--- config.mk ---
export PLATFORM = ihp-sg13g2
export DESIGN_NAME = pulse_sched
export DESIGN_NICKNAME = d
export VERILOG_FILES = /design/src/rtl/pulse_sched_pkg.sv /design/src/rtl/pulse_sched_ch.sv /design/src/rtl/pulse_sched.sv
export SDC_FILE = /design/constraint.sdc
export NUM_CORES = 1
export LEC_CHECK = 0
export BUFFER_PORTS_ARGS = -buffer_cell sg13g2_buf_2
export CAP_MARGIN = 0
export CORE_MARGIN = 30
export CORE_UTILIZATION = 40
export DETAILED_ROUTE_END_ITERATION = 12
export PLACE_DENSITY_LB_ADDON = 0.3
export SLEW_MARGIN = 25
export SYNTH_ARGS = -nofsm -noshare
export SYNTH_HDL_FRONTEND = slang
export SYNTH_SLANG_ARGS = --single-unit
--- constraint.sdc ---
create_clock -name i_clk -period 2.4 [get_ports i_clk]
set_input_delay 0.6 -clock i_clk [delete_from_list [all_inputs] [get_ports i_clk]]
set_output_delay 0.6 -clock i_clk [all_outputs]
set_load 0.1 [all_outputs]
--- src/rtl/pulse_sched_pkg.sv ---
// Shared types and helpers for the multi-channel pulse scheduler.
// Holds the channel state encoding and the configuration legality check.
package pulse_sched_pkg;

    // Widest counter the legality helper handles.
    localparam int MAX_CNT_W = 32;

    typedef enum logic [1:0] {
        IDLE = 2'd0,
        HIGH = 2'd1,
        LOW  = 2'd2
    } pulse_state_t;

    // A pulse needs at least one high and one low cycle.
    function automatic logic cfg_legal(
        input logic [MAX_CNT_W-1:0] period,
        input logic [MAX_CNT_W-1:0] width
    );
        return (period >= 32'd2) && (width >= 32'd1) && (width < period);
    endfunction

endpackage

--- src/rtl/pulse_sched_ch.sv ---
// One pulse timer: IDLE/HIGH/LOW FSM, cycle counter and stored config.
// Ports: i_clk/i_rst_n; i_cfg_we + period/width/oneshot config write;
// i_start/i_stop strobes; o_pulse, o_busy, o_done (all registered).
module pulse_sched_ch #(
    parameter int CNT_W = 16
) (
    input  logic             i_clk,
    input  logic             i_rst_n,
    input  logic             i_cfg_we,
    input  logic [CNT_W-1:0] i_cfg_period,
    input  logic [CNT_W-1:0] i_cfg_width,
    input  logic             i_cfg_oneshot,
    input  logic             i_start,
    input  logic             i_stop,
    output logic             o_pulse,
    output logic             o_busy,
    output logic             o_done
);
    import pulse_sched_pkg::*;

    typedef struct packed {
        logic [CNT_W-1:0] period;
        logic [CNT_W-1:0] width;
        logic             oneshot;
    } cfg_t;

    pulse_state_t     state_q, state_d;
    logic [CNT_W-1:0] cnt_q, cnt_d;
    cfg_t             cfg_q, cfg_d;
    logic             cfg_ok_q, cfg_ok_d;
    logic             pulse_q, pulse_d;
    logic             busy_q, busy_d;
    logic             done_q, done_d;

    always_comb begin
        state_d  = state_q;
        cnt_d    = cnt_q;
        cfg_d    = cfg_q;
        cfg_ok_d = cfg_ok_q;
        done_d   = 1'b0;

        // Config only lands while idle, so a running pulse train is stable.
        if (i_cfg_we && state_q == IDLE) begin
            cfg_d.period  = i_cfg_period;
            cfg_d.width   = i_cfg_width;
            cfg_d.oneshot = i_cfg_oneshot;
            cfg_ok_d      = 1'b1;
        end

        unique case (state_q)
            IDLE: begin
                if (i_start && cfg_ok_q && !i_stop) begin
                    state_d = HIGH;
                    cnt_d   = CNT_W'(1);
                end
            end
            HIGH: begin
                if (i_stop) begin
                    state_d = IDLE;
                end else begin
                    cnt_d = cnt_q + CNT_W'(1);
                    if (cnt_q == cfg_q.width) begin
                        state_d = LOW;
                    end
                end
            end
            LOW: begin
                if (i_stop) begin
                    state_d = IDLE;
                end else if (cnt_q == cfg_q.period) begin
                    if (cfg_q.oneshot) begin
                        state_d = IDLE;
                        done_d  = 1'b1;
                    end else begin
                        state_d = HIGH;
                        cnt_d   = CNT_W'(1);
                    end
                end else begin
                    cnt_d = cnt_q + CNT_W'(1);
                end
            end
            default: begin
                state_d = IDLE;
            end
        endcase

        pulse_d = (state_d == HIGH);
        busy_d  = (state_d != IDLE);
    end

    always_ff @(posedge i_clk or negedge i_rst_n) begin
        if (!i_rst_n) begin
            state_q  <= IDLE;
            cnt_q    <= '0;
            cfg_q    <= '0;
            cfg_ok_q <= 1'b0;
            pulse_q  <= 1'b0;
            busy_q   <= 1'b0;
            done_q   <= 1'b0;
        end else begin
            state_q  <= state_d;
            cnt_q    <= cnt_d;
            cfg_q    <= cfg_d;
            cfg_ok_q <= cfg_ok_d;
            pulse_q  <= pulse_d;
            busy_q   <= busy_d;
            done_q   <= done_d;
        end
    end

    assign o_pulse = pulse_q;
    assign o_busy  = busy_q;
    assign o_done  = done_q;

endmodule

--- src/rtl/pulse_sched.sv ---
// Multi-channel periodic pulse scheduler top: config decode, ready mux,
// error strobe and NUM_CH timer channels. Ports: i_clk/i_rst_n; cfg
// valid/ready port with ch/period/width/oneshot and o_cfg_err; per-channel
// i_start/i_stop; per-channel o_pulse/o_busy/o_done.
module pulse_sched #(
    parameter  int NUM_CH = 4,
    parameter  int CNT_W  = 16,
    localparam int CH_W   = (NUM_CH > 1) ? $clog2(NUM_CH) : 1
) (
    input  logic              i_clk,
    input  logic              i_rst_n,
    input  logic              i_cfg_valid,
    output logic              o_cfg_ready,
    input  logic [CH_W-1:0]   i_cfg_ch,
    input  logic [CNT_W-1:0]  i_cfg_period,
    input  logic [CNT_W-1:0]  i_cfg_width,
    input  logic              i_cfg_oneshot,
    output logic              o_cfg_err,
    input  logic [NUM_CH-1:0] i_start,
    input  logic [NUM_CH-1:0] i_stop,
    output logic [NUM_CH-1:0] o_pulse,
    output logic [NUM_CH-1:0] o_busy,
    output logic [NUM_CH-1:0] o_done
);
    import pulse_sched_pkg::*;

    logic              cfg_ready;
    logic              cfg_xfer;
    logic              cfg_ok;
    logic [NUM_CH-1:0] cfg_we;
    logic              cfg_err_q, cfg_err_d;

    // Channel indices beyond NUM_CH match nothing and so never become ready.
    always_comb begin
        cfg_ready = 1'b0;
        for (int i = 0; i < NUM_CH; i++) begin
            if (i_cfg_ch == CH_W'(i)) begin
                cfg_ready = !o_busy[i];
            end
        end
    end

    assign cfg_xfer = i_cfg_valid && cfg_ready;
    assign cfg_ok   = cfg_legal(MAX_CNT_W'(i_cfg_period),
                                MAX_CNT_W'(i_cfg_width));

    always_comb begin
        cfg_we = '0;
        for (int i = 0; i < NUM_CH; i++) begin
            cfg_we[i] = cfg_xfer && cfg_ok && (i_cfg_ch == CH_W'(i));
        end
        cfg_err_d = cfg_xfer && !cfg_ok;
    end

    always_ff @(posedge i_clk or negedge i_rst_n) begin
        if (!i_rst_n) begin
            cfg_err_q <= 1'b0;
        end else begin
            cfg_err_q <= cfg_err_d;
        end
    end

    for (genvar g = 0; g < NUM_CH; g++) begin : g_ch
        pulse_sched_ch #(
            .CNT_W(CNT_W)
        ) u_ch (
            .i_clk        (i_clk),
            .i_rst_n      (i_rst_n),
            .i_cfg_we     (cfg_we[g]),
            .i_cfg_period (i_cfg_period),
            .i_cfg_width  (i_cfg_width),
            .i_cfg_oneshot(i_cfg_oneshot),
            .i_start      (i_start[g]),
            .i_stop       (i_stop[g]),
            .o_pulse      (o_pulse[g]),
            .o_busy       (o_busy[g]),
            .o_done       (o_done[g])
        );
    end

    assign o_cfg_ready = cfg_ready;
    assign o_cfg_err   = cfg_err_q;

endmodule

Word-level counts from Yosys, hierarchy flattened
Index checks and enable logic that the tools add are counted.
{"block": "totals", "regBits": 221, "in_bits": 46, "output_inout_bits": 14}
{"block": "op_classes", "n_addsub": 4, "order_cmp": 3, "n_eq_ne": 39, "n_mux": 72, "n_reduce_logical": 47}
{"op": "$mux W16", "n": 20}
{"op": "$pmux W16 S3", "n": 4}
{"op": "$eq A16 B16 Y1", "n": 8}
{"op": "$add A16 B1 Y16 const B", "n": 4}
{"op": "$mux W2", "n": 20}
{"op": "$mux W1", "n": 24}
{"op": "$ne A2 B2 Y1 const B", "n": 12}
{"op": "$pmux W2 S3", "n": 4}
{"op": "$logic_and A1 B1 Y1", "n": 21}
{"op": "$reduce_and A5 Y1", "n": 4}
{"op": "$eq A2 B1 Y1 const B", "n": 9}
{"op": "$ge A16 B1 Y1 const B", "n": 1}
{"op": "$ge A16 B2 Y1 const B", "n": 1}
{"op": "$lt A16 B16 Y1", "n": 1}
{"op": "$eq A2 B2 Y1 const B", "n": 6}
{"op": "$ne A3 B3 Y1 const B", "n": 4}
{"op": "$reduce_bool A3 Y1", "n": 4}
{"op": "$logic_not A2 Y1", "n": 5}
{"op": "$logic_not A1 Y1", "n": 9}
{"op": "$reduce_bool A2 Y1", "n": 4}

Depth between registers and ports, before layout
Gate-level depths: netlist of run 1.
{"block": "logic_depth", "word_depth": 9, "depth_mapped": 11}

Modules after synthesis
A second synthesis of run 1 with hierarchy kept.
{"block": "hier_totals", "hier_cells": 1026, "area_unflattened_um2": 20685.7}
{"module": "pulse_sched_ch at g_ch[0].u_ch ...", "instances": 3, "cells_per_inst": 235, "area_each_um2": 4951.5}
{"module": "pulse_sched_ch at g_ch[3].u_ch", "instances": 1, "cells_per_inst": 234, "area_each_um2": 4904.3}
{"module": "pulse_sched", "instances": 1, "cells_per_inst": 87, "area_each_um2": 927.0}

Worst setup path after synthesis of run 1
OpenSTA, ideal clock, no wires.
{"block": "synth_path", "kind": "input to register", "startpoint": "input i_cfg_period[11]", "endpoint": "register g_ch[2].u_ch.cfg_q[3] (netlist bit)", "setup_time_ps": 122, "arrival_ps": 1752, "slack_ps": 526, "cell_stages": 11, "path_cell_list": "buf_4 -> xor2_1 -> nor4_1 -> a221oi_1 -> o21ai_1 -> or2_1 -> buf_2 -> or3_1 -> buf_8 -> buf_8 -> mux2_1"}
{"block": "synth_between", "elab_chain_len": 6, "elab_cells_between_ends": 7}
{"element": "start, declared", "line": "pulse_sched.sv:15", "rtl": "input logic [CNT_W-1:0] i_cfg_period,"}
{"element": "$ge A16 B2 Y1", "line": "pulse_sched_pkg.sv:19", "rtl": "return (period >= 32'd2) && (width >= 32'd1) && (width < period);"}
{"element": "$logic_and A1 B1 Y1", "line": "pulse_sched_pkg.sv:19"}
{"element": "$logic_and A1 B1 Y1 *", "line": "pulse_sched_pkg.sv:19"}
{"element": "$logic_and A1 B1 Y1 * (2 in series)", "line": "pulse_sched.sv:50", "rtl": "cfg_we[i] = cfg_xfer && cfg_ok && (i_cfg_ch == CH_W'(i));"}
{"element": "$logic_and A1 B1 Y1 *", "line": "pulse_sched_ch.sv:43", "rtl": "if (i_cfg_we && state_q == IDLE) begin"}
{"element": "end signal, assigned", "line": "pulse_sched_ch.sv:103", "rtl": "cfg_q <= cfg_d;"}
{"element": "end, declared", "line": "pulse_sched_ch.sv:29", "rtl": "cfg_t cfg_q, cfg_d;"}
Mark *: on every way between the ends. The rest lies on a longest branch, timed or not.
A chain may end at the register's enable or synchronous reset.

Worst setup path in the final report of run 1
{"block": "layout_path", "startpoint": "input i_cfg_period[8]", "endpoint": "register g_ch[2].u_ch.cfg_q[16] (netlist bit)"}
Same word-level chain as after synthesis.

==> impl_metrics.json, run 1 <==
{
  "drc_errors": 0,
  "fin_setup_tns_ns": 0,
  "layout_common_cells": "217 x dfrbpq_1, 134 x mux2_1, 111 x xnor2_1",
  "ir_worst_vdd_uv": 10800,
  "yosysSeqAreaShare_pct": 50.4,
  "synth.net_count": 1127,
  "core_um2": 51900,
  "grt_pass1_wl_um": 60800,
  "powerDensity_nw_per_um2": 528,
  "rsz0062_at_grt": "false",
  "cts.path.max_buffers": 3,
  "die_h_um": 290,
  "placed_cells": 1103,
  "drv_fanout": 0,
  "max_freq_ghz": 0.504,
  "root_buffer": "buf_8",
  "synthCells": 1081,
  "dp_hpwl_um": 31400,
  "ys_warn_count": 1,
  "fin_nets": 1184,
  "setup_violations": 0,
  "synth_area_um2": 21100,
  "num_vias": 7468,
  "cts_tree": "built",
  "cts_resized": 0,
  "finalCritPeriodShare_pct": 82.7,
  "skew_ns": 0.00830,
  "grtUsageTotal_pct": 6.33,
  "cts.clk_slew.worst_paths_ns": 0.03,
  "timing.max_cap.violations": 0,
  "syn_area_per_cell_um2": 19.5,
  "diodes": 0,
  "numCtsBuffers": 33,
  "drt_wl_total_um": 41300,
  "worst_slew_pin_slew_ns": 0.385,
  "via_per_inst": 6.56,
  "ctsHoldBuffers": 0,
  "start_util_pct": 40.6,
  "end_kind": "flip-flop",
  "report.final.slew_viol_count": 0,
  "max_slew_margin_pct": 84.6,
  "fp-row-count": 60,
  "crit_type": "in -> reg",
  "clkSinkCount": 217,
  "hold_class": "reg -> reg",
  "ys_seq_elements": 217,
  "cp.required_ns": 2.58,
  "grt_max_degree": 9,
  "first_pass_iters": 4,
  "antenna_found_initial": 0,
  "drive_gt1_share_pct": 11.3,
  "fin_cells": 1138,
  "insertion_delay_ns": 0.30,
  "drt_iter0_markers": 216,
  "r2r_slack_ns": 0.54,
  "die_w_um": 290,
  "min_period_ns": 1.98,
  "port_buffers": 59,
  "place.gp.congestion": 0.479,
  "nWellTaps": 0,
  "start_kind": "input pin",
  "cts-htree-levels": 2,
  "cp.arrival_ns": 2.16,
  "cts_setup_buffers": 0,
  "status": "complete, no violations",
  "die_area_um2": 83900,
  "path_max_fanout": 7,
  "ys.flop_type": "dfrbpq_1",
  "p_leak_nw": 1990,
  "grt-ovfl-total": 0,
  "grt_pass1_vias": 7994,
  "wl_per_cell_um": 36.3,
  "yosysUniqueCellTypes": 36,
  "ant_nets": 0,
  "num_io_pins": 60,
  "synthToLayoutAreaGrowth_pct": 5.59,
  "final_common_cell": "dfrbpq_1",
  "finalHoldViolations": 0
}
## per-stage QoR
stage | hold slack, ns | total power, mW | cell area (um^2) | util (%) | setup slack (ns)
final | 0.283 | 11.8 | 22300 | 42.9 | 0.416
after global routing | 0.304 | 12.2 | 22300 | 42.9 | 0.315
after CTS | 0.290 | 11.8 | 22300 | 42.9 | 0.450
after detailed placement | 0.283 | 8.86 | 20800 | 40.1 | 0.135
after global placement | 0.282 | 8.84 | 20800 | 40.1 | 0.130
after floorplan | 0.263 | 8.40 | 21100 | - | 0.526
## flip-flops by register name, summed over array words and instances (netlist names)
register            count
g_ch.u_ch.cfg_q       132
g_ch.u_ch.cnt_q        64
g_ch.u_ch.state_q       5
g_ch.u_ch.cfg_ok_q      4
g_ch.u_ch.o_busy        4
g_ch.u_ch.o_done        4
g_ch.u_ch.o_pulse       3
o_cfg_err               1
## path summary, 6_finish.rpt
kind	endpoint	depth (start not counted)	startpoint
hold / removal	g_ch[3].u_ch.cfg_ok_q$_DFFE_PN0P_	1	g_ch[3].u_ch.cfg_ok_q$_DFFE_PN0P_
setup / recovery	g_ch[2].u_ch.cfg_q[16]$_DFFE_PN0P_	10	i_cfg_period[8]
hold reg to reg	g_ch[3].u_ch.cfg_ok_q$_DFFE_PN0P_	1	g_ch[3].u_ch.cfg_ok_q$_DFFE_PN0P_
max in group asynchronous	g_ch[1].u_ch.cfg_q[10]$_DFFE_PN0P_	4	i_rst_n
min in group asynchronous	g_ch[0].u_ch.state_q[1]$_DFF_PN0_	1	i_rst_n
setup reg to reg	g_ch[3].u_ch.cnt_q[4]$_DFFE_PN0P_	8	g_ch[3].u_ch.cnt_q[3]$_DFFE_PN0P_
## where the power goes
group / internal, mW / switching (mW)
Combinational: 1.03 / 0.752
Sequential: 6.41 / 0.626
Clock: 1.90 / 1.05
## cells by family after synthesis
group,count (synthesis),synth area share [%]
flops,217,50.4
simple gates,310,13.9
compound gates,82,3.87
mux,135,11.7
xor+xnor,175,12.0
buf+inv,162,8.06
## metal layers
metal	routed length, um	part of all wire (%)	global-route usage [%]
Metal5	20	0.048	0
Metal4	731	1.8	0.0706
Metal3	18700	45	10.4
Metal2	21800	53	15.3
## area by class of cell
cell class	count	area (um^2)
fill	3028	29700
inverter	30	163
multi-input combinational	702	8760
clock inverter	1	5.44
sequential	217	10600
timing repair buffer	154	1280
clock buffer	34	1430
## synthesized netlist by cell type, drive strengths merged (4+ instances only)
cell,instances,area [um^2]
a221oi,5,72.6
nand4,52,566
a21o,4,50.8
nor2,72,559
xnor2,111,1610
nand3,20,181
nor3,18,185
a21oi,29,285
nand2,37,269
and3,8,102
o21ai,39,354
dfrbpq,217,10600
mux2,134,2430
nor2b,15,140
nor4,30,348
and2,18,163
a22oi,5,54.2
xor2,64,929
nand3b,4,50.8
or3,7,88.9
inv,30,163
or2,12,111
nand2b,14,127
buf,132,1540
## worst max-delay path: stages
cell     delay [ns]
buf_2          0.13
nor4_1         0.24
nand4_1        0.19
and3_1         0.13
o21ai_1        0.06
or2_1          0.14
or3_1          0.13
buf_2          0.15
buf_1          0.18
mux2_1         0.20
No activity file was read; power rests on OpenSTA's default activity.
==> run 2, diff against run 1 <==
clock period = 1.8 ns   (was 2.4 ns; I/O delays follow)
==> run 2 against run 1 <==
Count of clock-buffer cells in the layout stayed put; setup slack worse by 0.37 ns; utilization is 2.7 points higher; sequential power is 33% higher; sequential cell count stayed put; first-iteration DRC count is 62% higher; highest routed layer is now Metal4.
==> impl_metrics.json, run 2 (synthesis results as in run 1) <==
{
  "crit_family": "simple AND/OR/NAND/NOR gates",
  "ir_worst_vdd_uv": 18900,
  "cts_tree": "built",
  "path_max_fanout": 8,
  "root_buffer": "buf_8",
  "die_area_um2": 83900,
  "place.gp.congestion": 0.503,
  "largest_register_ffs": 132,
  "final_util_pct": 45.6,
  "antenna_found_initial": 0,
  "status": "complete, no violations",
  "drt_iter0_markers": 350,
  "fp-row-count": 60,
  "max_slew_margin_pct": 87.0,
  "start_kind": "input pin",
  "top_register": "g_ch.u_ch.cfg_q",
  "max_freq_ghz": 0.571,
  "grtUsagemetal2_pct": 16.0,
  "num_vias": 8067,
  "metal3WireLength_um": 19200,
  "synthToLayoutAreaGrowth_pct": 12.2,
  "top_regs": "g_ch.u_ch.cfg_q x132, g_ch.u_ch.cnt_q x64, g_ch.u_ch.state_q x5",
  "r2r_slack_ns": 0.11,
  "combinationalPowerShare_pct": 16.7,
  "cp.arrival_ns": 1.93,
  "diodes": 0,
  "skew_ns": 0.00818,
  "crit_buf_inv": 4,
  "placed_area_um2": 22200,
  "holdCritStartpoint": "g_ch[3].u_ch.cfg_ok_q$_DFFE_PN0P_",
  "drc_errors": 0,
  "numCtsBuffers": 33,
  "die_h_um": 290,
  "grt_pass1_wl_um": 63700,
  "p_leak_nw": 1920,
  "crit_path_top_delay_cell": "nor4_1",
  "setup_ws_ns": 0.0492,
  "fin_nets": 1322,
  "layout_common_cells": "217 x dfrbpq_1, 179 x buf_1, 134 x mux2_1",
  "power_switching_mw": 3.34,
  "fillers": 2977,
  "drt_wl_total_um": 43100,
  "setup.worst_path.start": "i_cfg_width[11]",
  "timing.max_cap.violations": 0,
  "worstPathCellList": "buf_2 > xor2_1 > nor4_1 > a221oi_1 > o21ai_1 > buf_1 > or2_1 > or3_1 > buf_8 > buf_8 > mux2_1",
  "grt_pass1_vias": 8460,
  "core_um2": 51900,
  "cp.required_ns": 1.98,
  "grt_max_degree": 9,
  "finalCritPeriodShare_pct": 97.3,
  "dp_hpwl_um": 35000,
  "drv_fanout": 0,
  "use_metal4_pct": 0.232,
  "start_util_pct": 40.6,
  "cts.clk_slew.worst_paths_ns": 0.03,
  "powerDensity_nw_per_um2": 672,
  "r2r-start": "g_ch[3].u_ch.o_busy$_DFF_PN0_",
  "first_pass_iters": 4,
  "wl_metal2_um": 22600,
  "pre_cts_ws_ns": -0.544,
  "slowest_delay_ns": 0.23,
  "fin_setup_tns_ns": 0,
  "grt-ovfl-total": 0,
  "setup_violations": 0,
  "swShare_pct": 21.0,
  "crit_path_frequent_cell": "buf_8",
  "rsz0062_at_grt": "false",
  "insertion_delay_ns": 0.30,
  "die_w_um": 290,
  "end_kind": "flip-flop",
  "clkSinkCount": 217,
  "crit_type": "in -> reg",
  "wl_per_cell_um": 33.8,
  "ant_nets": 0,
  "via_per_inst": 6.32,
  "grt_busiest_layer": "Metal2",
  "p_clk_share_pct": 24.6,
  "cts.path.max_buffers": 3,
  "metal3_usage_pct": 10.8,
  "report.final.slew_viol_count": 0,
  "min_period_ns": 1.75,
  "internal_power_mw": 12.6,
  "hold_class": "reg -> reg",
  "final_common_cell": "dfrbpq_1",
  "num_io_pins": 60,
  "port_buffers": 59,
  "seqPwrFrac_pct": 58.8,
  "stdcell_area_um2": 23700,
  "grtUsageTotal_pct": 6.62,
  "nWellTaps": 0,
  "hold-worst-slack_ns": 0.280,
  "worst_slew_pin_slew_ns": 0.325,
  "drive_gt1_share_pct": 13.3,
  "cts-htree-levels": 2,
  "wl_metal4_um": 1240,
  "finalHoldViolations": 0
}
-- run 2: cell count changes in the layout (fill, tap and decap cells not counted), sizes merged --
cell / delta
buf: +138
-- run 2: final timing paths --
path,endpoint,depth (start not counted)
worst max register to register,g_ch[0].u_ch.cfg_q[25]$_DFFE_PN0P_,8
max in group asynchronous,g_ch[2].u_ch.cfg_q[1]$_DFFE_PN0P_,3
min in group asynchronous,g_ch[3].u_ch.cfg_q[2]$_DFFE_PN0P_,1
worst min-delay path,g_ch[3].u_ch.cfg_ok_q$_DFFE_PN0P_,1
worst max-delay path,g_ch[3].u_ch.cfg_q[6]$_DFFE_PN0P_,11
worst min register to register,g_ch[3].u_ch.cfg_ok_q$_DFFE_PN0P_,1
-- run 2: through the flow --
step                      total power, mW  cells
after global placement               12.0   1240
after detailed placement             12.1   1240
after CTS                            16.0   1275
final                                15.9   1276
after floorplan                      11.2   1081
after global routing                 16.5   1276
-- run 2: final cells by class --
type                            instances  area (um^2)  area share (%)
Timing Repair Buffer                  292         2640            11.2
Inverter                               30          163           0.690
Clock buffer                           34         1430            6.06
Clock inverter                          1         5.44          0.0230
Sequential cell                       217        10600            44.9
Multi-Input combinational cell        702         8780            37.1
-- run 2: metal layers --
layer / vias up / share of wire (%)
Metal5: - / 0
Metal4: 0 / 2.9
Metal3: 129 / 45
Metal2: 3727 / 52
Metal1: 4211 / -
-- run 2: power groups by stage --
stage,clock network (mW),logic (mW),registers [mW]
global route,4.11,2.90,9.49
global placement,0,2.60,9.42
floorplan,0,2.19,9.02
CTS,3.93,2.65,9.38
detailed placement,0,2.64,9.41
finish,3.90,2.65,9.34
-- run 2: timing repair --
item	4_1_cts	5_1_grt
pin swaps	0	2
endpoints found under the setup margin	34	53
hold buffers	0	0
gates resized for setup	1	1
setup buffers	0	1
cloned	0	0
==> run 3, diff against run 2 <==
CORE_MARGIN = not set   (was 30)
MAX_ROUTING_LAYER = Metal4   (was not set)
SKIP_LAST_GASP = 1   (was not set)
==> run 3 against run 2 <==
Sequential cell count did not move; total power fell by 0.13%; register-to-register slack improved by 0.06 ns; utilization fell by 0.21 points; clock power barely moved; non-clock buffer count fell by 8; final cell count fell by 0.63%; global-route usage rose by 4.2 points; sequential power barely moved; largest power group unchanged; sequential share of layout area rose by 0.21 points.
==> impl_metrics.json, run 3 (synthesis results as in run 1) <==
{
  "p_leak_nw": 1930,
  "cts_tree": "built",
  "worst_r2r_path_depth": 8,
  "path_max_fanout": 4,
  "placed_cells": 1231,
  "drc_errors": 0,
  "synthToLayoutAreaGrowth_pct": 11.6,
  "min_period_ns": 1.77,
  "crit_type": "in -> reg",
  "wl_per_cell_um": 33.0,
  "hold-worst-slack_ns": 0.281,
  "die_h_um": 265,
  "num_io_pins": 60,
  "ir_worst_vdd_uv": 12200,
  "cts.clk_slew.worst_paths_ns": 0.03,
  "seqPwrFrac_pct": 58.9,
  "status": "complete, no violations",
  "grt_max_degree": 9,
  "layout_common_cells": "217 x dfrbpq_1, 169 x buf_1, 134 x mux2_1",
  "final_util_pct": 45.3,
  "root_buffer": "buf_8",
  "diodes": 0,
  "r2r_slack_ns": 0.17,
  "hold_path_end": "g_ch[2].u_ch.cfg_ok_q$_DFFE_PN0P_",
  "end_kind": "flip-flop",
  "cp.arrival_ns": 1.96,
  "max_freq_ghz": 0.564,
  "internal_power_mw": 12.6,
  "r2r_end": "g_ch[1].u_ch.cnt_q[3]$_DFFE_PN0P_",
  "largest_register_ffs": 132,
  "power_switching_mw": 3.32,
  "skew_ns": 0.0121,
  "nWellTaps": 0,
  "finalCritPeriodShare_pct": 98.5,
  "wl_metal2_um": 21900,
  "max_slew_margin_pct": 85.0,
  "min_path_cells": 1,
  "top_register": "g_ch.u_ch.cfg_q",
  "setup_violations": 0,
  "report.final.slew_viol_count": 0,
  "place.gp.congestion": 0.637,
  "num_vias": 8009,
  "metal3WireLength_um": 19000,
  "swShare_pct": 20.9,
  "cts.path.max_buffers": 3,
  "cp.required_ns": 1.98,
  "first_pass_iters": 4,
  "drv_fanout": 0,
  "insertion_delay_ns": 0.31,
  "top_regs": "g_ch.u_ch.cfg_q x132, g_ch.u_ch.cnt_q x64, g_ch.u_ch.state_q x5",
  "numCtsBuffers": 33,
  "stdcell_area_um2": 23500,
  "via_per_inst": 6.32,
  "drt_iter0_markers": 354,
  "clkSinkCount": 217,
  "seqCellArea_um2": 10600,
  "drt_wl_total_um": 41800,
  "multi_input_area_um2": 8780,
  "wl_metal4_um": 935,
  "finalHoldViolations": 0,
  "final_common_cell": "dfrbpq_1",
  "die_area_um2": 70000,
  "ant_nets": 0,
  "grt_pass1_wl_um": 62900,
  "dp_hpwl_um": 33900,
  "r2r-start": "g_ch[1].u_ch.cnt_q[14]$_DFFE_PN0P_",
  "setup_ws_ns": 0.0265,
  "worst_slew_pin_slew_ns": 0.376,
  "timing.max_cap.violations": 0,
  "port_buffers": 59,
  "fin_nets": 1314,
  "pre_cts_ws_ns": -0.434,
  "drive_gt1_share_pct": 13.6,
  "powerDensity_nw_per_um2": 674,
  "cts-htree-levels": 2,
  "start_util_pct": 40.6,
  "grt-ovfl-total": 0,
  "combinationalPowerShare_pct": 16.5,
  "antenna_found_initial": 0,
  "die_w_um": 265,
  "fin_cells": 1268,
  "core_um2": 51900,
  "start_kind": "input pin",
  "fillers": 2983,
  "p_clk_share_pct": 24.7,
  "holdCritStartpoint": "g_ch[2].u_ch.cfg_ok_q$_DFFE_PN0P_",
  "grt_pass1_vias": 8484,
  "placed_area_um2": 22100,
  "fp-row-count": 60,
  "grtUsageTotal_pct": 10.8,
  "hold_class": "reg -> reg"
}
-- run 3: cell count changes in the layout (fill, tap and decap cells not counted), sizes merged --
cell  previous run  this run
buf            326       318
-- run 3: worst max path at each step --
stage	slack (ns)	cells after the start	to	startpoint
final	0.03	11	g_ch[2].u_ch.cfg_q[32]$_DFFE_PN0P_	i_cfg_period[13]
after detailed placement	-0.43	9	g_ch[0].u_ch.cfg_q[29]$_DFFE_PN0P_	i_cfg_period[9]
after CTS	-0.02	11	g_ch[2].u_ch.cfg_q[32]$_DFFE_PN0P_	i_cfg_width[1]
after global placement	-0.47	9	g_ch[0].u_ch.cfg_q[25]$_DFFE_PN0P_	i_cfg_period[9]
after global routing	-0.02	11	g_ch[2].u_ch.cfg_q[13]$_DFFE_PN0P_	i_cfg_period[13]
after floorplan	0.08	11	g_ch[2].u_ch.cfg_q[3]$_DFFE_PN0P_	i_cfg_period[11]
-- run 3: layout make-up --
cell class / instances / share of cell area, %
Clock buffer: 34 / 6.09
Clock inverter: 1 / 0.0231
Inverter: 30 / 0.694
Multi-Input combinational cell: 702 / 37.3
Sequential cell: 217 / 45.1
Timing Repair Buffer: 284 / 10.8
-- run 3: through the flow --
stage / total power, mW / setup TNS, ns
floorplan: 11.2 / 0
global placement: 12.0 / -42.97
detailed placement: 12.0 / -40.08
CTS: 15.9 / -0.126
global route: 16.5 / -0.182
finish: 15.9 / 0
-- run 3: power groups by stage --
stage	combinational [mW]	sequential, mW	clock (mW)
floorplan	2.19	9.02	0
global placement	2.55	9.42	0
detailed placement	2.60	9.41	0
CTS	2.62	9.37	3.94
global route	2.85	9.50	4.11
finish	2.61	9.35	3.92
-- run 3: worst max-delay path, cell delays in order --
cell	delay (ns)
buf_2	0.11
xnor2_1	0.11
nand4_1	0.23
nor3_1	0.15
nand2_1	0.07
a221oi_1	0.18
buf_2	0.15
or3_1	0.12
buf_2	0.12
buf_1	0.10
mux2_1	0.17
-- run 3: timing repair --
item / in CTS / in global routing
setup buffers: 0 / 2
cloned: 0 / 0
hold buffers: 0 / 0
endpoints found under the setup margin: 62 / 59
pin swaps: 0 / 1
gates resized for setup: 2 / 0
-- run 3: metal layers --
metal / part of all wire [%] / GRT usage [%]
Metal5: 0 / -
Metal4: 2.2 / 0.0677
Metal3: 45 / 12.9
Metal2: 52 / 19.0
